File: src/rtl/output_channel_buffer.sv
// ---------------------------------------------------------------------------
// output_channel_buffer
//
// Two-entry in-order output buffer sitting between a router crossbar and the
// downstream input buffer of the next hop (or the local PE). Packets routed to
// a neighbour have their hop field decremented on the way in. A packet that
// arrives with an exhausted hop count and is still headed for a neighbour
// is stored untouched and raises a sticky error flag.
//
// Parameters
//   WIDTH    packet width in bits
//   HOP_MSB  MSB of the 8-bit hop field (bits HOP_MSB:HOP_MSB-7)
//
// Ports
//   clk      clock, all state updates on the rising edge
//   reset    asynchronous active-low reset
//   di       packet from the crossbar, sampled when wi=1
//   wi       write strobe (grant issued)
//   to_pe    1 = packet goes to the local PE, hop field left alone
//   full     backpressure to the arbiter, both entries occupied
//   so       send-out valid to downstream
//   ro       ready-out from downstream
//   dout     head packet, zero when the buffer is empty
//   hop_err  sticky flag: hop=0 packet routed to a neighbour
//   pkt_cnt  wrapping count of packets transferred downstream
// ---------------------------------------------------------------------------
module output_channel_buffer #(
    parameter int WIDTH   = 64,
    parameter int HOP_MSB = 55
) (
    input  logic             clk,
    input  logic             reset,
    input  logic [WIDTH-1:0] di,
    input  logic             wi,
    input  logic             to_pe,
    output logic             full,
    output logic             so,
    input  logic             ro,
    output logic [WIDTH-1:0] dout,
    output logic             hop_err,
    output logic [15:0]      pkt_cnt
);

    logic [WIDTH-1:0] head;
    logic [WIDTH-1:0] tail;
    logic [1:0]       count;

    logic [WIDTH-1:0] head_next;
    logic [WIDTH-1:0] tail_next;
    logic [1:0]       count_next;
    logic [WIDTH-1:0] wdata;
    logic [7:0]       hop_in;
    logic             accept;
    logic             pop;
    logic             hop_zero_fwd;

    // Outputs come straight from registered state so nothing from di/wi/ro
    // reaches so/dout/full combinationally.
    assign full = (count == 2'd2);
    assign so   = (count != 2'd0);
    assign dout = so ? head : '0;

    assign accept       = wi && !full;
    assign pop          = so && ro;
    assign hop_in       = di[HOP_MSB -: 8];
    assign hop_zero_fwd = accept && !to_pe && (hop_in == 8'd0);

    // Hop decrement for neighbour-bound packets; a zero hop is kept as zero
    // rather than wrapping to 8'hFF.
    always_comb begin
        wdata = di;
        if (!to_pe && (hop_in != 8'd0)) begin
            wdata[HOP_MSB -: 8] = hop_in - 8'd1;
        end
    end

    // FIFO bookkeeping. A pop at count=2 shifts tail into head; a write at
    // count=1 together with a pop lands the new packet directly in head.
    always_comb begin
        head_next  = head;
        tail_next  = tail;
        count_next = count;
        case (count)
            2'd0: begin
                if (accept) begin
                    head_next  = wdata;
                    count_next = 2'd1;
                end
            end
            2'd1: begin
                if (accept && pop) begin
                    head_next = wdata;
                end else if (accept) begin
                    tail_next  = wdata;
                    count_next = 2'd2;
                end else if (pop) begin
                    count_next = 2'd0;
                end
            end
            default: begin
                if (pop) begin
                    head_next  = tail;
                    count_next = 2'd1;
                end
            end
        endcase
    end

    always_ff @(posedge clk or negedge reset) begin
        if (!reset) begin
            head    <= '0;
            tail    <= '0;
            count   <= 2'd0;
            hop_err <= 1'b0;
            pkt_cnt <= 16'd0;
        end else begin
            head  <= head_next;
            tail  <= tail_next;
            count <= count_next;
            if (hop_zero_fwd) begin
                hop_err <= 1'b1;
            end
            if (pop) begin
                pkt_cnt <= pkt_cnt + 16'd1;
            end
        end
    end

endmodule

File: config.mk
export PLATFORM = ihp-sg13g2
export DESIGN_NAME = output_channel_buffer
export DESIGN_NICKNAME = d
export VERILOG_FILES = /design/src/rtl/output_channel_buffer.sv
export SDC_FILE = /design/constraint.sdc
export NUM_CORES = 1
export LEC_CHECK = 0
export ABC_AREA = 1
export ABC_CLOCK_PERIOD_IN_PS = 1700
export BUFFER_PORTS_ARGS = -buffer_cell sg13g2_buf_2
export CORE_MARGIN = 22
export CORE_UTILIZATION = 55
export CTS_CLUSTER_SIZE = 4
export DETAILED_ROUTE_END_ITERATION = 10
export PLACE_DENSITY = 0.87
export SETUP_SLACK_MARGIN = 0.5
export SYNTH_ARGS = -nofsm -noshare
export SYNTH_HDL_FRONTEND = slang
export SYNTH_SLANG_ARGS = --single-unit
File: constraint.sdc
create_clock -name clk -period 1.7 [get_ports clk]
set_input_delay 0.085 -clock clk [delete_from_list [all_inputs] [get_ports clk]]
set_output_delay 0.085 -clock clk [all_outputs]
set_load 0.005 [all_outputs]
==> results by stage, run 1 <==
Clock tree:
- The library cell used as clock root buffer is sg13g2_buf_8.
- The maximum buffer depth of the clock tree is 3.
- The CTS buffer count is 49.
- The TritonCTS clock tree is done.
- The CTS sink count is 147.
- At the later pin of the worst-skew pair, clock insertion delay measures 0.37 ns.
- The clock-pin slew of the registers on the worst-case setup and hold paths is 0.03 ns.
- CTS built an H-tree with a depth of 5.

Synthesis:
- The share of the yosys chip area belonging to registers is 0.571.
- The synthesis warning total is 1.
- Synthesis produced 843 cells.
- The fraction of synthesized cell area taken by the top area cell type is 0.571.
- After synthesis the netlist holds a flip-flop and latch count of 147.
- The leading area contributor after synthesis is sg13g2_dfrbpq_1.
- After synthesis, the cell types taking the most area are sg13g2_dfrbpq_1 (57%), sg13g2_o21ai_1 (13%), sg13g2_nand2_1 (11%).
- After synthesis the cells add up to 12600 sq um.
- When the netlist entered floorplanning its net count stood at 912.
- The distinct cell type count after synthesis is 22.
- The per-instance average area after synthesis is 15.0 sq um.

Timing:
- Setup repair after global routing could not meet its margin everywhere.
- The worst pin sits at a relative slew slack of 0.885.
- The final critical path time including I/O delays and setup is 1.61 ns.
- The max-fanout violation count is 1.
- The actual slew at the worst max-slew pin is 0.289 ns.
- The fraction of the cycle the final worst path needs is 0.949.
- Setup violations remaining at the end of the flow were counted as 0.
- The final-report max-slew violation count is 0.
- The final setup skew is 0.0105 ns.
- For this run, the top clock speed supported by timing is 0.620 GHz.
- The final count of hold timing violations is 0.
- The aggregate negative setup slack is 0 ns.
- Hold is met by 0.0406 ns.

Routing:
- The first routing iteration left 826 violations.
- The final routed wire length divided by cell count is 35.1 um.
- The final route contains 8411 vias.
- Dividing the detail-routed via count by the number of cells gives 6.64.
- The remaining routing DRC violations is 0.
- The first-pass iteration count of the detailed router is 5.
- The total length of routed wires is 44400 um.
- The number of routed nets with antenna violations is 0.

Placement:
- The number of port buffers is 151.
- Once placement completed, the tool counted placed cells totaling 1058.
- The placed wire-length estimate is 19900 um.
- The final weighted congestion in routability-driven placement is 0.569.

Die:
- The initial utilization of the core area, before any placement, comes to 0.566.
- The die covers 38200 sq um.
- The die outline width is 195 um.
- In this run the vertical extent of the chip is 195 um.
- The number of placement rows is 39.
- The well-tap cell count is 0.
- The I/O pin count is 152.
- The core outline area is 22300 sq um.

Layout:
- The number of nets at the end of the flow is 1324.
- The ratio of cells with drive above 1 in the final layout is 0.332.
- The fill cell total of the finished layout is 467.
- The number of non-filler instances in the completed layout is 1266.
- The layout-stage area growth over the synthesis result is 62.2%.
- 0 antenna diodes ended up in the layout.

Global routing:
- The number of global-route vias before repair is 6663.
- Entering global routing, the biggest net connects 17 pins.
- Across every metal layer, demand over resource in global routing totals 0.105.
- The number of antenna violations at the first check in global routing is 0.
- The total grt overflow is 0.
- The first-pass GRT wire length is 46800 um.

Worst hold path:
- The worst min-delay path startpoint is di[53].
- The worst min-delay path class is in -> reg.
- The endpoint with the worst hold slack is tail[53].
- The hold path depth is 4.

Pwr:
- In this run the power density over the cells is 716 nW/um^2.
- Summed over all cells, the static leakage comes to 0.397 uW.
- The overall power after layout is 14600 uW.
- The worst supply voltage drop on vdd is 16200 uV.

Worst setup path:
- The largest driver fanout on the critical path is 3.
- At the worst endpoint, the arrival time is 1.84 ns.
- The worst setup path is captured at a register.
- The worst reg2reg path endpoint is pkt_cnt[15].
- The startpoint type of the worst setup path is a register.
- The length in cells of the worst reg-to-reg path is 9.
- The launch instance of the worst register-to-register path is count[1].
- The class of the most critical setup path is reg -> reg.
- The critical path required time is 1.93 ns.
- Setup slack on the worst reg-to-reg path comes out at 0.09 ns.

Run status:
- The flow ran to the end, but the final reports show violations.
- The checks that failed: fanout limit.

Flow run:
- The max-cap check violation count is 0.
cells in the final DEF (no fill, tap or decap), types with 4 or more instances in the layout:
cell type / instances
sg13g2_dfrbpq_2: 6
sg13g2_buf_8: 69
sg13g2_xor2_1: 5
sg13g2_a21o_1: 4
sg13g2_nor2_2: 51
sg13g2_buf_16: 62
sg13g2_a21oi_2: 7
sg13g2_nand2_1: 153
sg13g2_o21ai_1: 176
sg13g2_nand3_1: 6
sg13g2_dfrbpq_1: 141
sg13g2_dlygate4sd3_1: 62
sg13g2_nand2_2: 37
sg13g2_a22oi_1: 5
sg13g2_xnor2_1: 7
sg13g2_buf_1: 88
sg13g2_nand2b_1: 5
sg13g2_mux2_1: 4
sg13g2_a21oi_1: 10
sg13g2_nor2_1: 27
sg13g2_buf_2: 174
sg13g2_nor3_2: 5
sg13g2_nor2b_1: 4
sg13g2_inv_1: 145
where the power goes:
part	internal (uW)	switching, uW
Clock	2810	1360
Sequential	6200	430
Combinational	1950	1900
Total	11000	3680
cell type report:
class	instances	area, sq um	area share
repair buffers	409	6210	0.303
clock inverters	13	70.8	0.00346
flip-flops and latches	147	7210	0.353
clock buffers	49	1500	0.0735
inverters	136	773	0.0378
multi-input cells	512	4690	0.229
state kept, by name, indices dropped and copies added, names as in the netlist:
register,cells
head,64
tail,64
pkt_cnt,16
count,2
hop_err,1
worst max path at each step:
stage               slack, ns  startpoint           to
finish                   0.09    count[1]  pkt_cnt[15]
global route             0.05    count[1]  pkt_cnt[11]
CTS                      0.37  pkt_cnt[1]  pkt_cnt[13]
detailed placement       0.09    count[1]     head[12]
global placement         0.22    count[1]  pkt_cnt[15]
floorplan                0.32    count[1]  pkt_cnt[15]
cells in the mapped netlist:
library cell and n:
sg13g2_buf_8 1, sg13g2_nand3_1 6, sg13g2_dfrbpq_1 147, sg13g2_nor3_2 2, sg13g2_xor2_1 5, sg13g2_nor3_1 4, sg13g2_a21o_1 4, sg13g2_nand4_1 1
sg13g2_nand2_1 190, sg13g2_buf_1 47, sg13g2_and3_1 1, sg13g2_nor2_2 2, sg13g2_nor2_1 76, sg13g2_xnor2_1 7, sg13g2_and2_1 1, sg13g2_a22oi_1 5
sg13g2_o21ai_1 176, sg13g2_nor2b_1 6, sg13g2_nand2b_1 5, sg13g2_inv_1 136, sg13g2_mux2_1 4, sg13g2_a21oi_1 17
critical path, stage by stage, from the launching register on:
cell and delay, ns:
sg13g2_dfrbpq_2 0.20, sg13g2_nor2_2 0.06, sg13g2_nor2_2 0.12, sg13g2_nand4_1 0.21, sg13g2_nor3_2 0.13, sg13g2_nand3_1 0.18, sg13g2_nor3_2 0.18, sg13g2_buf_1 0.12
sg13g2_nand3_1 0.12, sg13g2_xnor2_1 0.14
metrics by stage:
step / cell area, sq um / worst slack (ns) / utilization
after detailed placement: 14500 / 0.0877 / 0.649
after floorplan: 12600 / 0.318 / -
after CTS: 17800 / 0.365 / 0.797
after global placement: 14400 / 0.216 / 0.648
after global routing: 20500 / 0.0472 / 0.918
final: 20500 / 0.0860 / 0.918
metal layers:
layer	vias to the layer above	GRT usage	routed length, um	share of wire
Metal4	15	0.00231	5710	0.13
Metal3	748	0.152	16200	0.36
Metal5	-	0	77	0.0017
Metal2	4046	0.282	22500	0.51
Metal1	3602	-	-	-
timing repair:
action | in CTS | in global routing
resized for setup | 89 | 278
endpoints found under the hold margin | 103 | 0
cloned | 0 | 0
hold buffers | 62 | 0
pin swaps | 10 | 37
endpoints found under the setup margin | 187 | 172
setup buffers | 36 | 48
kinds of logic after synthesis:
logic type | Yosys count | synth area share
AO/OA/AOI/OAI | 202 | 0.147
XOR/XNOR | 12 | 0.0138
buffers and inverters | 184 | 0.0876
flip-flops | 147 | 0.571
multiplexers | 4 | 0.00575
AND/OR/NAND/NOR | 294 | 0.175
Power figures use the tool's default switching activity.
==> run 2, diff against run 1 <==
Settings changed: ABC_CLOCK_PERIOD_IN_PS 1700 to 1800, RECOVER_POWER set to 50.
Clock period 1.7 ns to 1.8 ns, I/O delays scaled along.
==> run 2 against run 1 <==
The flow still finishes with violations (fanout limit). Non-clock buffer count fell by 53. Global-route usage decreased by 0.31 points. Die area stayed put. Critical path depth up 1. Core utilization down 11 points. Clock skew fell by 0.0043 ns. Sequential share of layout area up 4.6 points. Final cell count down 4.2%. Combinational power fell by 33%. Critical path type unchanged. Highest routed layer is now Metal4.
==> results by stage, run 2 (synthesis gave the netlist of run 1 again) <==
Flow run:
- The max-cap check violation count is 0 (unchanged).

Clock tree:
- The CTS buffer count is 49 (unchanged).
- The maximum buffer depth of the clock tree is 3 (unchanged).
- The clock-pin slew of the registers on the worst-case setup and hold paths is 0.03 ns (about the same).
- TritonCTS built the clock tree.
- The CTS sink count is 147 (unchanged).
- The worst-skew pair later-pin latency came to 0.37 ns (about the same).
- The number of levels the H-tree was split into came to 5 (unchanged).
- The library cell used as clock root buffer is sg13g2_buf_8.

Routing:
- The violation count after the first detailed-route iteration is 532 (-36%).
- The mean number of vias per cell is 5.77 (-13%).
- The first-pass iteration count of the detailed router came to 4 (-1).
- The remaining routing DRC violations came to 0 (unchanged).
- The post-route Metal2 wirelength is 18100 um (-19%).
- The total number of vias is 7004 (-17%).
- The final routed wire length divided by cell count is 26.7 um (-24%).
- The sum of Metal3 wire segment lengths after detailed routing is 12500 um (-23%).
- The routed length on Metal4 is 1790 um (-69%).
- The highest layer touched by signal routing is Metal4.
- The total length of routed wires is 32400 um (-27%).
- The number of routed nets with antenna violations is 0 (unchanged).

Worst setup path:
- The largest individual stage delay along the critical path comes from the cell sg13g2_buf_1.
- The most prevalent standard cell on the critical path is sg13g2_buf_1.
- The largest driver fanout on the critical path is 8 (+5).
- The worst setup path is of the reg -> reg kind.
- The critical path required time is 2.03 ns (+0.10 ns).
- The worst path buffer plus inverter count is 6 (+5).
- The worst setup path is launched from a register.
- The arrival time at the worst endpoint is 1.74 ns (-0.10 ns).
- The cell class contributing the biggest share of worst-path delay is buffers and inverters.
- The largest stage delay on the critical path came to 0.19 ns (-0.02 ns).
- The type of element capturing the critical path is a register.
- Traced cell by cell, the critical path runs through buf_1 > buf_4 > buf_8 > nor2_1 > nand2_1 > buf_1 > buf_1 > buf_2 > nand2_1 > o21ai_1.

Die:
- The die boundary height is 195 um (unchanged).
- The die outline width was 195 um (unchanged).
- The I/O pin count came to 152 (unchanged).
- The well-tap cell count is 0 (unchanged).
- The number of placement rows is 39 (unchanged).
- The die area was 38200 sq um (unchanged).
- The core outline area is 22300 sq um (unchanged).
- The effective utilization at floorplan was 0.566 (unchanged).

Layout:
- The ratio of cells with drive above 1 in the final layout is 0.232 (-0.100).
- The count of inserted antenna diode cells is 0 (unchanged).
- The multi-input combinational cell area was 4440 sq um (-5.3%).
- The fill cell total of the finished layout came to 804 (+72%).
- Relative to the synthesized area, the layout overhead comes to 43.2%.
- The library cells used most frequently in the layout, excluding fill and tap cells, are sg13g2_nand2_1 (180), sg13g2_o21ai_1 (176), sg13g2_buf_2 (155).
- The number of non-filler instances in the completed layout was 1213 (-4.2%).
- The share of the core filled with cells in the final layout came to 0.810 (-0.108).
- The library cell used most frequently in the layout, excluding fill and tap cells, is sg13g2_nand2_1.
- The number of nets at the end of the flow is 1271 (-4.0%).
- The combined flip-flop and latch cell area is 7200 sq um (-0.15%).
- In the final layout, the registers with the most flip-flops are head x64, tail x64, pkt_cnt x16.

Timing:
- The final critical path time including I/O delays and setup is 1.51 ns (-0.104 ns).
- The actual slew at the worst max-slew pin is 0.289 ns (+0.000234 ns).
- The max-fanout violation count came to 1 (unchanged).
- Setup repair after global routing could not meet its margin everywhere.
- The maximum clock rate came to 0.662 GHz (+6.9%).
- The aggregate negative setup slack is 0 ns (unchanged).
- The final-report max-slew violation count came to 0 (unchanged).
- The worst slew margin relative to its limit is 0.885 (about the same).
- The fraction of the cycle the final worst path needs is 0.839 (-0.111).
- The minimum setup slack in the final design is 0.290 ns (+0.204 ns).
- The final setup skew is 0.00615 ns (-0.00431 ns).
- The count of endpoints failing setup in the final report is 0 (unchanged).
- The final count of hold timing violations is 0 (unchanged).

Global routing:
- The number of global-route vias before repair came to 6426 (-3.6%).
- The first-pass GRT wire length is 45100 um (-3.6%).
- The total routing usage reported by global routing is 0.102 (-0.00313).
- The largest net degree at the start of global routing was 17 (unchanged).
- The total grt overflow was 0 (unchanged).
- The number of antenna violations at the first check in global routing is 0 (unchanged).

Pwr:
- The net load switching power is 2840 uW (-23%).
- The cell area power density was 696 nW/um^2 (-2.8%).
- The portion of total power attributed to the clock network is 0.304 (+0.019).
- The standby leakage power was 0.447 uW (+12%).
- The combinational power share came to 0.205 (-0.057).
- The fraction of power spent switching nets is 0.226 (-0.0253).
- The overall power after layout is 12600 uW (-14%).
- The portion of total power attributed to sequential cells is 0.491 (+0.038).
- The worst supply voltage drop on vdd is 11500 uV (-29%).
- The internal power is 9720 uW (-11%).

Placement:
- The setup slack at placement is 0.129 ns (+0.0414 ns).
- The final weighted congestion in routability-driven placement was 0.557 (-2.0%).
- The cell count after placement is 1044 (-1.3%).
- The placed wire-length estimate is 19600 um (-1.1%).
- The number of port buffers is 151 (unchanged).

Run status:
- The run finished, with violations left.
- The final reports fail on fanout limit.

Worst hold path:
- In this run the worst hold path is classified as in -> reg.
## run 2: cell count changes in the layout (fill, tap and decap cells not counted), sizes merged
cell | before | now
buf | 396 | 340
dlygate4sd3 | 62 | 65
## run 2: path summary, 6_finish.rpt
path / startpoint / end / slack (ns) / cells past startpoint
worst min-delay path: di[51] / tail[51] / 0.04 / 4
max in group asynchronous: reset / pkt_cnt[3] / 0.73 / 4
worst max register to register: count[1] / tail[58] / 0.29 / 10
min in group asynchronous: reset / tail[26] / 0.50 / 2
worst max-delay path: count[1] / tail[58] / 0.29 / 10
worst min register to register: tail[21] / tail[21] / 0.29 / 2
## run 2: per-stage QoR
step / cell area, sq um / hold slack (ns)
finish: 18100 / 0.0380
global route: 18100 / 0.0161
CTS: 17200 / 0.0108
detailed placement: 14300 / 0.280
global placement: 14300 / 0.272
floorplan: 12600 / 0.164
## run 2: cell type report
cell class	instances	share of cell area
Timing Repair Buffer	356	0.227
Inverter	136	0.0416
Clock inverter	13	0.00392
Clock buffer	49	0.0833
Multi-Input combinational cell	512	0.246
Sequential cell	147	0.399
## run 2: power by group through the flow
stage	clock (uW)	combinational, uW	sequential [uW]
after floorplan	0	1100	6090
after global placement	0	1850	6140
after detailed placement	0	1920	6170
after CTS	3820	2120	6150
after global routing	3990	2830	6220
final	3820	2570	6170
## run 2: worst reg2reg max path, stage by stage, from the launching register on
cell	delay [ns]
sg13g2_dfrbpq_1	0.18
sg13g2_buf_1	0.09
sg13g2_buf_4	0.10
sg13g2_buf_8	0.09
sg13g2_nor2_1	0.13
sg13g2_nand2_1	0.17
sg13g2_buf_1	0.19
sg13g2_buf_1	0.17
sg13g2_buf_2	0.14
sg13g2_nand2_1	0.05
sg13g2_o21ai_1	0.07
## run 2: repair_timing
item	4_1_cts	5_1_grt
gates resized for setup	41	128
setup endpoints to repair	150	157
endpoints found under the hold margin	101	0
hold buffers	65	0
pin swaps	9	14
setup buffers	11	31
## run 2: layer usage
layer,up-vias,track usage
Metal5,-,0
Metal4,0,0.00427
Metal3,265,0.147
Metal2,3254,0.273
Metal1,3485,-
==> run 3, diff against run 2 <==
Settings changed: ABC_CLOCK_PERIOD_IN_PS 1800 to 1300, CORE_UTILIZATION 55 to 50, PLACE_DENSITY 0.87 to 0.83.
Clock period 1.8 ns to 1.3 ns, I/O delays scaled along.
==> run 3 against run 2 <==
Core utilization rose by 7.3 points. Global-route usage up 0.26 points. Sequential power grew 41%. The run ends with fanout limit, setup timing unresolved. Critical path type unchanged.
==> results by stage, run 3 (synthesis gave the netlist of run 1 again) <==
Timing:
- The final-report max-slew violation count is 0 (unchanged).
- The fraction of the cycle the final worst path needs came to 1.07 (+0.228).
- The actual slew at the worst max-slew pin is 0.292 ns (+0.00261 ns).
- The minimum setup slack in the final design is -0.0869 ns (-0.377 ns).
- The max-fanout violation count is 1 (unchanged).
- The final setup skew is 0.00682 ns (+0.000675 ns).
- Setup repair after global routing could not meet its margin everywhere.
- The maximum clock rate is 0.721 GHz (+8.9%).
- The count of endpoints failing setup in the final report is 21 (+21).
- The worst slew margin relative to its limit is 0.884 (-0.00104).
- The final critical path time including I/O delays and setup is 1.39 ns (-0.123 ns).
- The final count of hold timing violations is 0 (unchanged).

Worst setup path:
- The worst path buffer plus inverter count is 2 (-4).
- The largest driver fanout on the critical path is 5 (-3).
- The critical path required time is 1.55 ns (-0.48 ns).
- The type of element capturing the critical path is a register.
- The class of the most critical setup path is reg -> reg.
- The length in cells of the worst reg-to-reg path is 9 (-1).
- The worst register-to-register path ends at pkt_cnt[15].
- The cell that appears most often on the critical path is sg13g2_nor3_2.
- The setup slack of the most critical reg-to-reg path was -0.09 ns (-0.38 ns).
- The startpoint type of the worst setup path is a register.
- The critical path goes through inv_2 > nor3_2 > nand4_1 > nor3_2 > nand3_1 > nor3_2 > buf_8 > nand3_1 > xnor2_1.
- The arrival time at the worst endpoint is 1.63 ns (-0.11 ns).
- The cell family contributing the most delay on the critical path is simple AND/OR/NAND/NOR gates.
- The largest stage delay on the critical path was 0.22 ns (+0.03 ns).
- The slowest stage of the critical path is the sg13g2_nand4_1 cell.
- The launch instance of the worst register-to-register path is pkt_cnt[2].

Worst hold path:
- The endpoint with the worst hold slack is hop_err.
- The hold path depth is 4 (unchanged).
- The worst min-delay path class is in -> reg.
- The worst min-delay path startpoint is wi.

Routing:
- The violation count after the first detailed-route iteration came to 653 (+23%).
- The mean number of vias per cell is 6.33 (+9.6%).
- The total length of routed wires is 41900 um (+29%).
- The final routed wire length divided by cell count came to 33.1 um (+24%).
- The first-pass iteration count of the detailed router is 4 (unchanged).
- The total number of vias was 8030 (+15%).
- The number of routed nets with antenna violations is 0 (unchanged).
- The remaining routing DRC violations is 0 (unchanged).

Pwr:
- The fraction of power spent switching nets is 0.246 (+0.0202).
- The combinational power share came to 0.287 (+0.082).
- The net load switching power was 4880 uW (+72%).
- The cell area power density is 913 nW/um^2 (+31%).
- The portion of total power attributed to sequential cells is 0.438 (-0.053).
- The standby leakage power is 0.486 uW (+8.9%).
- The worst supply voltage drop on vdd was 14500 uV (+26%).
- The internal power is 14900 uW (+53%).
- The portion of total power attributed to the clock network is 0.275 (-0.029).

Die:
- The effective utilization at floorplan came to 0.514 (-0.0521).
- The die area is 41200 sq um (+7.7%).
- The core outline area is 24500 sq um (+10%).
- The die outline width is 203 um (+3.8%).
- The die boundary height came to 203 um (+3.8%).
- The I/O pin count is 152 (unchanged).
- The well-tap cell count is 0 (unchanged).
- The number of placement rows is 41 (+5.1%).

Run status:
- The checks that failed: fanout limit, setup timing.
- The flow ran to the end, but the final reports show violations.

Placement:
- The number of port buffers is 151 (unchanged).
- The placed standard-cell area is 14700 sq um (+2.3%).
- The placed wire-length estimate is 19900 um (+1.5%).
- The setup slack at placement is -0.0201 ns (-0.149 ns).
- The final weighted congestion in routability-driven placement is 0.544 (-2.4%).

Global routing:
- The number of antenna violations at the first check in global routing is 0 (unchanged).
- The largest net degree at the start of global routing came to 17 (unchanged).
- The first-pass GRT wire length is 50200 um (+11%).
- The total grt overflow is 0 (unchanged).
- The number of global-route vias before repair is 7131 (+11%).
- The total routing usage reported by global routing is 0.105 (+0.00263).

Layout:
- The number of nets at the end of the flow is 1327 (+4.4%).
- The largest registers in the layout are head x64, tail x64, pkt_cnt x16.
- The layout-stage area growth over the synthesis result is 71.8%.
- The ratio of cells with drive above 1 in the final layout came to 0.399 (+0.167).
- The leading cell type in the layout, fill and taps excluded is sg13g2_o21ai_1.
- The post-route standard cell area excluding fillers is 21700 sq um (+20%).
- The count of inserted antenna diode cells came to 0 (unchanged).
- The fill cell total of the finished layout was 607 (-25%).
- The library cells used most frequently in the layout, excluding fill and tap cells, are sg13g2_o21ai_1 (176), sg13g2_buf_2 (168), sg13g2_inv_1 (142).

Clock tree:
- The CTS buffer count is 49 (unchanged).
- The clock-pin slew of the registers on the worst-case setup and hold paths came to 0.03 ns (about the same).
- TritonCTS built the clock tree.
- The root buffer cell chosen for the clock tree is sg13g2_buf_8.
- The maximum buffer depth of the clock tree is 3 (unchanged).
- The worst-skew pair later-pin latency is 0.37 ns (about the same).
- The CTS sink count was 147 (unchanged).
- The number of levels the H-tree was split into is 5 (unchanged).

Flow run:
- The max-cap check violation count is 0 (unchanged).
[run 3: worst max-delay path by stage]
stage                          start  slack [ns]           to  depth (start not counted)
after global placement    pkt_cnt[3]        0.09  pkt_cnt[14]                          9
after detailed placement  pkt_cnt[3]       -0.02  pkt_cnt[13]                          8
after CTS                 pkt_cnt[2]        0.01  pkt_cnt[15]                          9
after global routing      pkt_cnt[2]       -0.17  pkt_cnt[15]                          9
after floorplan             count[1]       -0.08  pkt_cnt[15]                          9
final                     pkt_cnt[2]       -0.09  pkt_cnt[15]                          9
[run 3: worst min-delay path: stages]
cell	delay [ns]
sg13g2_buf_2	0.06
sg13g2_inv_1	0.08
sg13g2_nor3_2	0.06
sg13g2_a21o_1	0.12
[run 3: repair_timing]
item | 4_1_cts | 5_1_grt
hold buffers | 66 | 0
setup buffers | 43 | 29
endpoints found under the hold margin | 125 | 0
pin swaps | 22 | 29
resized for setup | 287 | 191
setup endpoints to repair | 212 | 222
[run 3: layout make-up]
cell class | count | area, sq um | share of cell area
Sequential cell | 147 | 7220 | 0.333
Multi-Input combinational cell | 512 | 4910 | 0.227
Clock buffer | 49 | 1500 | 0.0694
Inverter | 136 | 820 | 0.0378
Timing Repair Buffer | 412 | 7150 | 0.330
Clock inverter | 13 | 70.8 | 0.00326
[run 3: power groups by stage]
stage | clock network (uW) | logic, uW | registers (uW)
6_report | 5440 | 5690 | 8670
5_1_grt | 5640 | 6050 | 8750
3_5_place_dp | 0 | 2810 | 8530
4_1_cts | 5280 | 4250 | 8510
2_1_floorplan | 0 | 1600 | 8440
3_3_place_gp | 0 | 2720 | 8480
[run 3: stage by stage]
| stage | hold WS (ns) | power, uW | TNS [ns] | util | cells |
|---|---|---|---|---|---|
| global placement | 0.230 | 11200 | 0 | 0.598 | 1069 |
| finish | 0.0574 | 19800 | -0.578 | 0.883 | 1269 |
| CTS | 0.0103 | 18000 | 0 | 0.803 | 1240 |
| detailed placement | 0.240 | 11300 | -0.0339 | 0.598 | 1069 |
| global route | 0.0365 | 20400 | -7.94 | 0.883 | 1269 |
| floorplan | 0.139 | 10000 | -0.227 | - | 843 |
[run 3: metal layers]
| metal | global-route usage | up-vias | wire, um |
|---|---|---|---|
| Metal1 | - | 3618 | - |
| Metal3 | 0.146 | 566 | 15200 |
| Metal4 | 0.00823 | 9 | 4290 |
| Metal2 | 0.282 | 3837 | 22400 |
| Metal5 | 0 | - | 48 |
